**config.mk**
```make
export PLATFORM = asap7
export DESIGN_NAME = activity_monitor
export DESIGN_NICKNAME = d
export VERILOG_FILES = /design/src/rtl/activity_monitor_pkg.sv /design/src/rtl/activity_counter.sv /design/src/rtl/activity_monitor.sv
export SDC_FILE = /design/constraint.sdc
export NUM_CORES = 1
export LEC_CHECK = 0
export BUFFER_PORTS_ARGS = -buffer_cell BUFx2_ASAP7_75t_R
export CAP_MARGIN = 20
export CORE_ASPECT_RATIO = 2
export CORE_MARGIN = 0.75
export CORE_UTILIZATION = 35
export CORNER = TC
export DETAILED_ROUTE_END_ITERATION = 10
export SETUP_SLACK_MARGIN = 5.0
export SLEW_MARGIN = 20
export SYNTH_ARGS = -nofsm -noshare
export SYNTH_HDL_FRONTEND = slang
export SYNTH_HIERARCHICAL = 1
export SYNTH_MINIMUM_KEEP_SIZE = 0
export SYNTH_SLANG_ARGS = --single-unit
```
**constraint.sdc**
```tcl
# times in ps, capacitances in fF
create_clock -name clk -period 840 [get_ports clk]
set_clock_uncertainty 10 [all_clocks]
set_input_delay 42 -clock clk [delete_from_list [all_inputs] [get_ports clk]]
set_output_delay 42 -clock clk [all_outputs]
set_load 0.5 [all_outputs]
```
**src/rtl/activity_monitor_pkg.sv**
```systemverilog
// Shared types and parameter defaults for the activity monitor.
package activity_monitor_pkg;

    localparam int unsigned WIDTH_DEF = 4;
    localparam int unsigned CNT_W_DEF = 16;

    typedef enum logic [1:0] {
        IDLE = 2'd0,
        RUN  = 2'd1,
        READ = 2'd2
    } state_e;

endpackage

```
**src/rtl/activity_counter.sv**
```systemverilog
// Per-signal activity counters: saturating toggle count, optional saturating
// high-cycle count, and the previous-sample register for edge detection.
// Macro ACTIVITY_MONITOR_HIGH_TIME_EN builds the high-cycle counter; without it
// the high output is tied to zero and no counter register exists.
module activity_counter
    import activity_monitor_pkg::*;
#(
    parameter int unsigned CNT_W = CNT_W_DEF
) (
    input  logic             clk,
    input  logic             rst,
    input  logic             clear,
    input  logic             enable,
    input  logic             sig_bit,
    output logic [CNT_W-1:0] toggles,
    output logic [CNT_W-1:0] high
);

    logic prev;

    // Toggle counter and previous sample; clear re-arms prev with the live value.
    always_ff @(posedge clk or posedge rst) begin
        if (rst) begin
            prev    <= 1'b0;
            toggles <= '0;
        end else if (clear) begin
            prev    <= sig_bit;
            toggles <= '0;
        end else if (enable) begin
            prev <= sig_bit;
            if ((sig_bit != prev) && (toggles != '1)) begin
                toggles <= toggles + 1'b1;
            end
        end
    end

`ifdef ACTIVITY_MONITOR_HIGH_TIME_EN
    logic [CNT_W-1:0] high_cnt;

    // High-cycle counter, saturating at all-ones.
    always_ff @(posedge clk or posedge rst) begin
        if (rst) begin
            high_cnt <= '0;
        end else if (clear) begin
            high_cnt <= '0;
        end else if (enable && sig_bit && (high_cnt != '1)) begin
            high_cnt <= high_cnt + 1'b1;
        end
    end

    assign high = high_cnt;
`else
    assign high = '0;
`endif

endmodule

```
**src/rtl/activity_monitor.sv**
```systemverilog
// Activity monitor top: measures toggles (and optionally high time) of each
// monitored signal over a start/stop window, then streams one record per
// signal through a valid/ready readout.
// Macro ACTIVITY_MONITOR_HIGH_TIME_EN enables the high-time counters.
module activity_monitor
    import activity_monitor_pkg::*;
#(
    parameter int unsigned WIDTH = WIDTH_DEF,
    parameter int unsigned CNT_W = CNT_W_DEF,
    localparam int unsigned IDX_W = (WIDTH > 1) ? $clog2(WIDTH) : 1
) (
    input  logic             clk,
    input  logic             rst,
    input  logic [WIDTH-1:0] sig,
    input  logic             start,
    input  logic             stop,
    output logic             busy,
    output logic [CNT_W-1:0] window,
    output logic             rd_valid,
    input  logic             rd_ready,
    output logic [IDX_W-1:0] rd_idx,
    output logic [CNT_W-1:0] rd_toggles,
    output logic [CNT_W-1:0] rd_high,
    output logic             rd_last
);

    state_e state, state_d;
    logic   clear;
    logic   enable;
    logic   handshake;

    logic [CNT_W-1:0] tog_cnt  [WIDTH];
    logic [CNT_W-1:0] high_cnt [WIDTH];

    for (genvar i = 0; i < WIDTH; i++) begin : g_cnt
        activity_counter #(
            .CNT_W (CNT_W)
        ) u_cnt (
            .clk     (clk),
            .rst     (rst),
            .clear   (clear),
            .enable  (enable),
            .sig_bit (sig[i]),
            .toggles (tog_cnt[i]),
            .high    (high_cnt[i])
        );
    end

    assign busy       = (state != IDLE);
    assign rd_last    = (state == READ) && (rd_idx == IDX_W'(WIDTH - 1));
    assign rd_toggles = tog_cnt[rd_idx];
    assign rd_high    = high_cnt[rd_idx];

    // State register.
    always_ff @(posedge clk or posedge rst) begin
        if (rst) begin
            state <= IDLE;
        end else begin
            state <= state_d;
        end
    end

    // Next-state and control decode; start wins over stop in IDLE.
    always_comb begin
        state_d   = state;
        clear     = 1'b0;
        enable    = 1'b0;
        rd_valid  = 1'b0;
        handshake = 1'b0;
        unique case (state)
            IDLE: begin
                if (start) begin
                    clear   = 1'b1;
                    state_d = RUN;
                end
            end
            RUN: begin
                enable = 1'b1;
                if (stop) begin
                    state_d = READ;
                end
            end
            READ: begin
                rd_valid = 1'b1;
                if (rd_ready) begin
                    handshake = 1'b1;
                    if (rd_last) begin
                        state_d = IDLE;
                    end
                end
            end
            default: state_d = IDLE;
        endcase
    end

    // Window length counter and readout index.
    always_ff @(posedge clk or posedge rst) begin
        if (rst) begin
            window <= '0;
            rd_idx <= '0;
        end else begin
            if (clear) begin
                window <= '0;
            end else if (enable && (window != '1)) begin
                window <= window + 1'b1;
            end
            if (enable && stop) begin
                rd_idx <= '0;
            end else if (handshake) begin
                rd_idx <= rd_last ? '0 : rd_idx + 1'b1;
            end
        end
    end

endmodule

```
## Yosys cells after proc, flatten, opt, wreduce, memory -nomap -nowiden

Index checks and enable logic that the tools add are counted.

| storage, ports and cells | value |
|---|---|
| register bits | 88 |
| input bits | 9 |
| output and inout port bits | 53 |
| word-level logic and storage cells | 98 |

| cells by class | value |
|---|---|
| add/sub/neg operators | 6 |
| $lt $le $gt $ge | 1 |
| eq/ne operators | 16 |
| muxes and demuxes | 42 |
| bitwise operators | 1 |
| reductions and logical operators | 21 |

Operators with widths:

| cell | number |
|---|---|
| $mux 16 | 18 |
| $add 16x1->16 const B | 5 |
| $ne 16x16->1 const B | 5 |
| $bmux 16 s2 | 2 |
| $reduce_bool 2->1 | 8 |
| $mux 1 | 14 |
| $mux 2 | 7 |
| $ne 2x2->1 const B | 4 |
| $reduce_and 2->1 | 4 |
| $logic_and 1x1->1 | 7 |
| $pmux 2 s3 | 1 |
| $eq 2x2->1 const B | 2 |
| $ne 1x1->1 | 4 |
| $reduce_and 4->1 | 1 |
| $ge 3x3->1 const B | 1 |
| $not 2->3 | 1 |
| $add 2x1->2 const B | 1 |
| $eq 2x1->1 const B | 1 |
| $logic_not 2->1 | 1 |

## Depth between registers and ports, before layout

Gate-level depths: netlist of the first run.

| depth | value |
|---|---|
| depth after elaboration | 5 |
| gate-level depth with buffers | 9 |
| gate-level depth less buffers | 7 |

## Hierarchy

The synthesis of the first run kept the hierarchy.

By module, submodules not included:

| module | instances | cells an instance | area each (um2) | seq. area each (um2) |
|---|---|---|---|---|
| activity_counter | 4 | 139 | 18.575 | 6.444 |
| activity_monitor | 1 | 357 | 38.214 | 7.582 |

## Worst setup path before layout of the first run

No wires, ideal clock.

| timing | value |
|---|---|
| path kind | flip-flop to flip-flop |
| start point | register state[0] |
| end point | register g_cnt[2].u_cnt.toggles[9] |
| setup time | 18.8 ps |
| arrival time | 331.8 ps |
| required time | 811.2 ps |
| slack | 479.3 ps |
| cell stages (with the launch flop) | 8 |
| path buffers | 1 |
| period minus slack after synthesis | 360.7 ps |
| cells stage by stage | DFFASRHQNx1 INVx1 NAND2x1 INVx2 BUFx2 AND5x1 AND5x1 OA21x2 |

| on the way | value |
|---|---|
| cells in the longest elaborated chain, start to end | 4 |
| elaborated cells on any way between the ends | 8 |
| classes of those cells | 1 x eq/ne; 3 x mux; 4 x reduce/logical |

RTL lines:

| element | RTL line | text |
|---|---|---|
| start: declaration | activity_monitor.sv:27 | `state_e state, state_d;` |
| start signal: assignment | activity_monitor.sv:59 | `state <= state_d;` |
| $eq 2x1->1 | activity_monitor.sv:70 | `unique case (state)` |
| $mux 1 | activity_monitor.sv:70 |  |
| net enable | activity_monitor.sv:29 | `logic enable;` |
| $reduce_bool 2->1 (no source line) | -- |  |
| $reduce_and 2->1 (no source line) | -- |  |
| end signal: assignment | activity_counter.sv:32 | `toggles <= toggles + 1'b1;` |
| end: declaration | activity_counter.sv:15 | `output logic [CNT_W-1:0] toggles,` |

The timed path passes the listed nets, and every way through them passes these cells.
A chain may end at the register's enable or synchronous reset.

## Final worst setup path of the first run

| timing | value |
|---|---|
| start point | register state[1] |
| end point | register g_cnt[1].u_cnt.toggles[6] |

| on the way | value |
|---|---|
| cells in the longest elaborated chain, start to end | 4 |
| elaborated cells on any way between the ends | 8 |
| classes of those cells | 1 x eq/ne; 3 x mux; 4 x reduce/logical |

RTL lines:

| element | RTL line | text |
|---|---|---|
| $logic_not 2->1 * | activity_monitor.sv:70 |  |
| $mux 1 * | activity_monitor.sv:70 |  |
| net clear | activity_monitor.sv:28 | `logic clear;` |
| $reduce_bool 2->1 (no source line) | -- |  |
| $reduce_and 2->1 (no source line) | -- |  |
| end signal: assignment | activity_counter.sv:32 |  |
| end: declaration | activity_counter.sv:15 |  |

The timed path passes the listed nets; every way through them passes the cells marked *.

==> reports/metrics.cfg, run 1 <==
[worst_setup_path]
crit_start=state[1]$_DFFE_PP0P_
path_class=reg2reg
startpoint_type=register
reg2reg_slack_ps=369
worstReg2RegStart=state[1]$_DFFE_PP0P_
rr_endpoint=g_cnt[1].u_cnt/toggles[6]$_DFFE_PP0P_
cp_max_fo=21
critPathCaptureType=register
critical_path_required_ps=870
worst_path_largest_cell_delay_ps=112
slowest_stage=DFFASRHQNx1
critPathArrivalTime_ps=501
r2r_cells=7
cp_cell_sequence=NAND2x1, OR2x2, INVx2, BUFx3, INVx1, AND5x1, AO21x1

[pwr]
total_power_uw=488
p_int_uw=281
switching_power_uw=208
max-vdd-ir-drop_uv=1370
clkPwrFrac_pct=21.1
comb_power_share_pct=53.1
pwr-share-seq_pct=25.7
p_per_area_nw_per_um2=3980
sw_frac_of_total_pct=42.5
leakage_uw=0.0906

[floorplan]
die_height_um=26.9
fp.dieArea_um2=381
rows=93
coreArea_um2=317
io_pins=62
start_util_pct=35.5
die_w_um=14.2

[detailed_routing]
via_per_inst=6.67
post_drt_wl_per_cell_um=2.07
drt_iter0_drc=130
via_count=8108
first_pass_iters=3
drt-total-wl_mm=2.52
post-route-drc-count=0
ant_nets=0

[clock_tree]
tritoncts=done
numCtsBuffers=9
cts-resized-gates=0
clockRootBuffer=BUFx8
postCtsSetupBuffers=0
path_clk_slew_ps=17
clockBufferDepth=2
clk_latency_ps=58
h-tree-depth=3
clock_sinks=88

[yosys]
synth_flop_cell=DFFASRHQNx1
synth_cell_types=37
synth_seq_cells=88
syn-cell-area_um2=113
synth_cells=913
yosysWarnings=36
synth.avg_cell_area_um2=0.123
synthArstFlopShare_pct=100
synth-seq-area-share_pct=29.6

[timing]
setup_slack_ps=369
final.setup.tns_ps=0
drv_slew=0
finalSetupViolations=0
fin_crit_ps=471
finalHoldViolCount=0
fmax_mhz=2120
tightest_slew_ps=185
holdWs_ps=7.43
fin_crit_sh_pct=56.1
rsz0062_at_grt=false
slew_headroom_pct=42.2

[final_layout]
utilization_pct=38.7
area_delta_synth_final_pct=9.06
fin_nets=1034
diodes=0
drive_above_1_share_pct=32.0

[worst_hold_path]
hold_end=state[0]$_DFFE_PP0P_
hold_path_depth=2
holdCritStartpoint=start
min_path_type=in2reg

[place]
gp_congestion=0.570
hpwl_mm=1.93
place_ws_ps=358
io_buffers=61

[job]
cap_violations=0

[global_routing]
grt_max_degree=57
grt_pass1_vias=7659
grt_use_total_pct=8.25
grt-ovfl-total=0
grt_pass1_wl_mm=3.94

[outcome]
status=complete, no violations

[power by group through the flow]
stage / registers (µW) / logic [µW] / clock network, µW
finish: 126 / 260 / 103
global route: 127 / 274 / 109
global placement: 127 / 251 / 0
detailed placement: 127 / 251 / 0
floorplan: 120 / 214 / 0
CTS: 125 / 252 / 105
[how the worst max path moves through the flow]
stage	end	slack, ps	cells after the start
after floorplan	g_cnt[2].u_cnt/toggles[9]$_DFFE_PP0P_	479	7
after global placement	g_cnt[1].u_cnt/toggles[6]$_DFFE_PP0P_	363	6
after detailed placement	g_cnt[1].u_cnt/toggles[6]$_DFFE_PP0P_	358	6
after CTS	g_cnt[2].u_cnt/toggles[6]$_DFFE_PP0P_	355	6
after global routing	g_cnt[1].u_cnt/toggles[6]$_DFFE_PP0P_	351	7
final	g_cnt[1].u_cnt/toggles[6]$_DFFE_PP0P_	369	7
[sequential cells by signal (all words and copies together) (netlist names)]
| name | flops |
|---|---|
| g_cnt.u_cnt/prev | 4 |
| g_cnt.u_cnt/toggles | 64 |
| rd_idx | 2 |
| state | 2 |
| window | 16 |
[routing by layer]
layer  vias up  routed length (µm)  track usage [%]
M1        3167                   -                -
M2        4562                 824             15.2
M3         327                1500             19.9
M4          52                 129             1.57
M5           0                  69             2.63
M6           0                   0                0
M7           -                   0                0
[worst max-delay path: cells and delay by family, from the launching register on]
| family | cells | cell delay, ps |
|---|---|---|
| AO/OA/AOI/OAI | 1 | 18 |
| flip-flops | 1 | 112 |
| buffers and inverters | 3 | 171 |
| AND/OR/NAND/NOR | 3 | 129 |
[cell usage after synthesis, types with 5 or more instances]
master,instances,area (µm²)
OR3x1,21,1.84
NAND3x1,7,1.12
OA31x2,12,2.62
NOR3x1,16,2.57
OR5x1,15,1.75
OA21x2,57,5.82
OR4x1,29,2.96
AO21x1,100,8.75
BUFx2,100,7.29
AND3x2,13,1.33
AND2x2,69,6.04
DFFASRHQNx1,88,33.4
NOR2x1,31,2.71
NAND3x2,5,1.46
INVx1,106,4.64
AND5x1,21,2.45
BUFx6f,9,1.31
OA211x2,13,1.52
AOI21x1,6,0.700
OR2x2,42,3.67
NAND2x1,35,3.06
AND4x1,22,2.25
AO31x2,13,3.03
TIEHIx1,5,0.219
AND3x1,36,3.15
BUFx12f,5,1.31
AOI211x1,10,1.75
[layout make-up]
cell class              count  area, µm²
inverters                 108       4.77
fillers                  1672        195
repair buffers             73       5.90
clock buffers              13       2.36
multi-input cells         593       64.0
clock inverters             3      0.233
well taps                 186       5.42
flip-flops and latches     88       33.4
tie cells                 152       6.65
[cell usage in the layout (no fill, tap or decap), drive strengths merged, types with 4 or more instances in the layout]
cell       count
AND2          69
AND3          49
AND4          22
AND5          25
AO21         100
AO31          13
AOI21          6
AOI211        10
BUF           86
DFFASRHQN     88
INV          111
NAND2         35
NAND3         12
NOR2          31
NOR3          16
OA21          57
OA211         13
OA31          12
OR2           43
OR3           21
OR4           30
OR5           15
TIEHI         88
TIELO         64
XNOR2          4
XOR2           4
[what timing repair did]
action | 4_1_cts | 5_1_grt
endpoints found under the hold margin | 3 | 1
endpoints found under the setup margin | 0 | 0
hold buffers | 3 | 1
[cell families after synthesis]
family	count (synthesis)	share of synthesized area, %
compound gates	217	22.2
xor+xnor	8	1.14
buf+inv	223	13.1
flops	88	29.6
other cells	9	0.350
simple gates	368	33.5
[through the flow]
stage	cells	cell area, µm²
finish	1216	123
global route	1216	123
CTS	1211	122
detailed placement	1192	119
global placement	1192	119
floorplan	1056	119
(Power assumes the default switching activity.)
==> run 2, diff against run 1 <==
- ABC_AREA: not set -> 1
- clock period: 840 -> 430 ps (I/O delays scaled with it)
==> run 2 against run 1 <==
Utilization rose by 0.48 points. Combinational power rose to 3.3 times the previous value. Non-clock buffer count rose by 22. Critical path depth rose by 1. Design area rose by 9.6%. Count of clock-buffer cells in the layout did not move. Sequential power rose to 2.7 times the previous value. Flip-flop and latch count did not move. Worst setup slack got worse by 310 ps. First-iteration DRC count rose by 2.3%. Critical path type unchanged. Largest cell class unchanged.
==> reports/metrics.cfg, run 2 <==
[timing]
fmax_mhz=2730
rsz0062_at_grt=false
fin_crit_ps=367
fin_crit_sh_pct=85.3
finalSetupViolations=0
drv_slew=0
final.setup.tns_ps=0
tightest_slew_ps=180
finalHoldViolCount=0
slew_headroom_pct=43.9

[yosys]
synth.avg_cell_area_um2=0.119
synth_top_area_share_pct=27.6
syn-cell-area_um2=121
netlist.top_cell.by_area=DFFASRHQNx1
synth_cells=1019
synth-seq-area-share_pct=27.6
synth_flop_cell=DFFASRHQNx1
synth_seq_cells=88
synthArstFlopShare_pct=100
ys_top_cells_by_area=DFFASRHQNx1 28%, NAND2x1 10%, NOR2x1 7.5%
synthMostInstantiatedCell=NAND2x1
yosysWarnings=36
synth_cell_types=29
synth_top_cells_by_count=138 x NAND2x1, 110 x INVx1, 104 x NOR2x1, 93 x BUFx2, 88 x DFFASRHQNx1

[detailed_routing]
via_per_inst=5.97
via_count=8143
m3_length_mm=1.52
drt_iter0_drc=133
post_drt_wl_per_cell_um=1.89
wl_m4_um=119
ant_nets=0
post-route-drc-count=0
drt-total-wl_mm=2.57
first_pass_iters=4
m2_length_um=893

[floorplan]
die_height_um=27.8
rows=97
coreArea_um2=344
die_w_um=14.6
io_pins=62
fp.dieArea_um2=407
start_util_pct=35.2

[worst_setup_path]
cp_cell_sequence=INVx1, NAND2x1, INVx2, NAND2x1, AOI21x1, BUFx3, NAND3x1, AOI21x1
startpoint_type=register
critPathCaptureType=register
cp_top_family=buffers and inverters
path_class=reg2reg
worst-path-buf-inv=3
critPathArrivalTime_ps=394
cp_max_fo=13
critical_path_required_ps=457
reg2reg_slack_ps=63
worst_path_largest_cell_delay_ps=79
slowest_stage=AOI21x1

[clock_tree]
h-tree-depth=3
clk_latency_ps=58
clockRootBuffer=BUFx8
clockBufferDepth=2
postCtsSetupBuffers=0
numCtsBuffers=9
hold_buffers=14
cts-resized-gates=0
tritoncts=done
path_clk_slew_ps=18
clock_sinks=88

[final_layout]
fin_nets=1174
top_regs=g_cnt.u_cnt/toggles x64, window x16, g_cnt.u_cnt/prev x4
layout_commonest_cell=NAND2x1
drive_above_1_share_pct=28.1
utilization_pct=39.1
top_register=g_cnt.u_cnt/toggles
final_cell_mix=138 x NAND2x1, 109 x INVx1, 104 x NOR2x1
largest_reg_flops=64
area_delta_synth_final_pct=11.2
diodes=0

[place]
io_buffers=61
hpwl_mm=2.08
gp_congestion=0.556

[global_routing]
grt_pass1_wl_mm=4.13
grt_pass1_vias=7990
grt-ovfl-total=0
grt_max_degree=67
grt_use_total_pct=8.08

[worst_hold_path]
min_path_type=in2reg

[outcome]
status=complete, no violations

[pwr]
max-vdd-ir-drop_uv=2770
p_per_area_nw_per_um2=10300
leakage_uw=0.0984

[job]
cap_violations=0

-- run 2: cell count changes in the layout (fill, tap and decap cells not counted), sizes merged, moves of 18 or more --
cell	change
AO21	-18
AND4	-22
AND5	-25
XOR2	+22
NOR2	+104
OAI21	+43
OR2	-39
AOI21	+51
OR4	-29
NAND2	+110
AND3	-41
BUF	+22
OA21	+23
-- run 2: final cells by class --
class / count / area [µm²]
clock buffer: 13 / 2.23
clock inverter: 3 / 0.262
fill: 1784 / 209
inverter: 120 / 5.44
multi-input combinational: 699 / 73.6
sequential: 88 / 33.4
tap: 194 / 5.66
tie: 152 / 6.65
timing repair buffer: 95 / 7.33
-- run 2: worst paths after layout --
| path | cells past startpoint | from | end |
|---|---|---|---|
| max | 8 | state[0]$_DFFE_PP0P_ | g_cnt[1].u_cnt/toggles[14]$_DFFE_PP0P_ |
| min | 4 | rd_ready | rd_idx[0]$_DFFE_PP0P_ |
| max reg2reg | 8 | state[0]$_DFFE_PP0P_ | g_cnt[1].u_cnt/toggles[14]$_DFFE_PP0P_ |
| min reg2reg | 1 | g_cnt[2].u_cnt/toggles[1]$_DFFE_PP0P_ | g_cnt[2].u_cnt/toggles[1]$_DFFE_PP0P_ |
| max in group asynchronous | 3 | rst | window[3]$_DFFE_PP0P_ |
| min in group asynchronous | 3 | rst | g_cnt[1].u_cnt/toggles[8]$_DFFE_PP0P_ |
-- run 2: through the flow --
step / hold slack [ps] / total power (µW) / setup slack (ps) / cell area [µm²] / cells
global placement: 30.7 / 1180 / 61.4 / 131 / 1334
global route: 7.96 / 1450 / 45.4 / 135 / 1364
floorplan: 7.87 / 1040 / 99.7 / 127 / 1162
CTS: 6.67 / 1390 / 62.9 / 135 / 1364
detailed placement: 29.9 / 1190 / 61.0 / 131 / 1334
finish: 10.5 / 1380 / 63.2 / 135 / 1364
-- run 2: power breakdown --
group          switching [µW]  internal (µW)  total (µW)
clock network            94.5            104         199
registers                73.6            260         334
logic                     493            358         850
total                     661            722        1380
-- run 2: tightest hold or removal path, delay by kind of cell --
| kind | cells | cell delay, ps |
|---|---|---|
| AND/OR/NAND/NOR | 1 | 15 |
| buffers and inverters | 2 | 35 |
| AO/OA/AOI/OAI | 1 | 19 |
-- run 2: kinds of logic after synthesis --
family	share of synthesized area [%]
buffers and inverters	11.2
xor gates and xnor gates	3.98
DFF	27.6
AOI/OAI and AO/OA	23.3
other	0.325
and+or+nand+nor	33.5
-- run 2: routing by layer --
layer / track usage [%] / vias up / share of wire [%]
M7: 0 / - / 0
M6: 0 / 0 / 0
M5: 1.73 / 0 / 1.4
M4: 1.30 / 22 / 4.6
M3: 19.7 / 231 / 59
M2: 15.8 / 4585 / 35
M1: - / 3305 / -
==> run 3, diff against run 2 <==
- ABC_AREA: 1 -> 0
==> run 3 against run 2 <==
First-iteration DRC count up 26%. Count of clock-buffer cells in the layout down 1. Flip-flop and latch count unchanged. Non-clock buffer count shrank 2. Critical endpoint is now g_cnt[1].u_cnt/toggles[5]$_DFFE_PP0P_. Largest power group unchanged.
==> reports/metrics.cfg, run 3 (synthesized netlist as in run 1, its figures left out) <==
[floorplan]
io_pins=62
die_w_um=14.2
coreArea_um2=317
fp.dieArea_um2=381
die_height_um=26.9
rows=93
start_util_pct=35.5

[worst_setup_path]
cp_cell_sequence=OR4x1, OR4x1, NAND3x1, AND3x2
slowest_stage=OR4x1
path_class=reg2reg
critPathArrivalTime_ps=399
critical_path_required_ps=460
critPathCaptureType=register
cp_max_fo=17
worst_path_largest_cell_delay_ps=108
cp_top_family=simple AND/OR/NAND/NOR gates
worst-path-buf-inv=0
r2r_cells=4
cp_common_cell=OR4x1
startpoint_type=register
path_depth=4

[final_layout]
final_cell_mix=105 x INVx1, 100 x AO21x1, 88 x DFFASRHQNx1, 88 x TIEHIx1, 75 x BUFx2
drive_above_1_share_pct=33.3
top_regs=g_cnt.u_cnt/toggles x64, window x16, g_cnt.u_cnt/prev x4
fin_nets=1054
largest_reg_flops=64
top_register=g_cnt.u_cnt/toggles
area_delta_synth_final_pct=9.72
diodes=0
layout_commonest_cell=INVx1
post-route-cell-area_um2=123

[timing]
rsz0062_at_grt=false
fin_crit_ps=369
slew_headroom_pct=45.5
finalHoldViolCount=0
finalSetupViolations=0
fin_crit_sh_pct=85.8
tightest_slew_ps=174
holdWs_ps=10.4
fmax_mhz=2710
final.setup.tns_ps=0
setup_slack_ps=61.2
drv_slew=0

[detailed_routing]
via_count=8167
first_pass_iters=2
ant_nets=0
drt_iter0_drc=167
drt-total-wl_mm=2.53
post_drt_wl_per_cell_um=2.05
post-route-drc-count=0
via_per_inst=6.61

[place]
io_buffers=61
hpwl_mm=1.96
place_ws_ps=61.7
place_area_um2=120
gp_congestion=0.557

[global_routing]
grt_pass1_vias=7777
grt_max_degree=42
grt_pass1_wl_mm=3.96
grt_use_total_pct=8.30
grt-ovfl-total=0

[worst_hold_path]
min_path_type=in2reg
hold_path_depth=3

[pwr]
total_power_uw=930
p_per_area_nw_per_um2=7540
max-vdd-ir-drop_uv=2860
leakage_uw=0.0913

[clock_tree]
path_clk_slew_ps=18
clockRootBuffer=BUFx8
clock_sinks=88
cts-resized-gates=0
postCtsSetupBuffers=0
numCtsBuffers=9
h-tree-depth=3
clk_latency_ps=58
tritoncts=done
clockBufferDepth=2

[outcome]
status=complete, no violations

[job]
cap_violations=0

## run 3: changes by cell type in the layout (fill, tap and decap cells not counted), moves of 18 or more
cell | previous run | this run
AO21x1 | 82 | 100
AND5x1 | 0 | 21
NOR2x1 | 104 | 31
OR2x2 | 4 | 42
AND3x1 | 8 | 36
NAND2x1 | 138 | 35
NOR2x2 | 31 | 0
AND4x1 | 0 | 22
OA21x2 | 80 | 57
XOR2x2 | 26 | 4
NAND3x1 | 29 | 7
AOI21x1 | 57 | 6
OAI21x1 | 46 | 3
OR4x1 | 1 | 29
## run 3: worst reg2reg max path, stage by stage (launching register included)
cell         delay (ps)
DFFASRHQNx1          78
OR4x1                73
OR4x1               109
NAND3x1              49
AND3x2               33
## run 3: metal layers
layer / vias to the layer above / part of all wire [%] / wire (µm) / GRT usage (%)
M1: 3207 / - / - / -
M2: 4585 / 33 / 841 / 15.6
M3: 333 / 58 / 1470 / 19.6
M4: 42 / 6.0 / 151 / 2.19
M5: 0 / 2.7 / 69 / 2.30
M6: 0 / 0 / 0 / 0
M7: - / 0 / 0 / 0
## run 3: worst paths after layout
kind	slack, ps	start	to
worst max-delay path	61	g_cnt[1].u_cnt/toggles[6]$_DFFE_PP0P_	g_cnt[1].u_cnt/toggles[5]$_DFFE_PP0P_
worst min register to register	55	g_cnt[3].u_cnt/toggles[15]$_DFFE_PP0P_	g_cnt[3].u_cnt/toggles[15]$_DFFE_PP0P_
worst min-delay path	10	rd_ready	rd_idx[0]$_DFFE_PP0P_
worst max register to register	61	g_cnt[1].u_cnt/toggles[6]$_DFFE_PP0P_	g_cnt[1].u_cnt/toggles[5]$_DFFE_PP0P_
max in group asynchronous	352	rst	window[11]$_DFFE_PP0P_
min in group asynchronous	16	rst	g_cnt[1].u_cnt/toggles[15]$_DFFE_PP0P_
## run 3: through the flow
step	utilization [%]	instances
after floorplan	-	1056
after detailed placement	38.0	1208
after global routing	38.9	1235
after global placement	38.0	1208
final	38.9	1235
after CTS	38.9	1235
## run 3: cell type report
cell class | count | area (µm²)
well taps | 186 | 5.42
flip-flops and latches | 88 | 33.4
inverters | 108 | 4.77
tie cells | 152 | 6.65
repair buffers | 93 | 7.13
multi-input cells | 593 | 64.0
clock buffers | 12 | 1.90
fillers | 1669 | 194
clock inverters | 3 | 0.219
## run 3: where the power goes
part / total, µW / switching (µW) / internal, µW
Combinational: 517 / 273 / 245
Clock: 174 / 88.0 / 86.2
Sequential: 239 / 43.2 / 196
## run 3: timing repair
item / 4_1_cts / 5_1_grt
hold buffers: 12 / 0
hold endpoints to repair: 21 / 0
endpoints found under the setup margin: 0 / 0
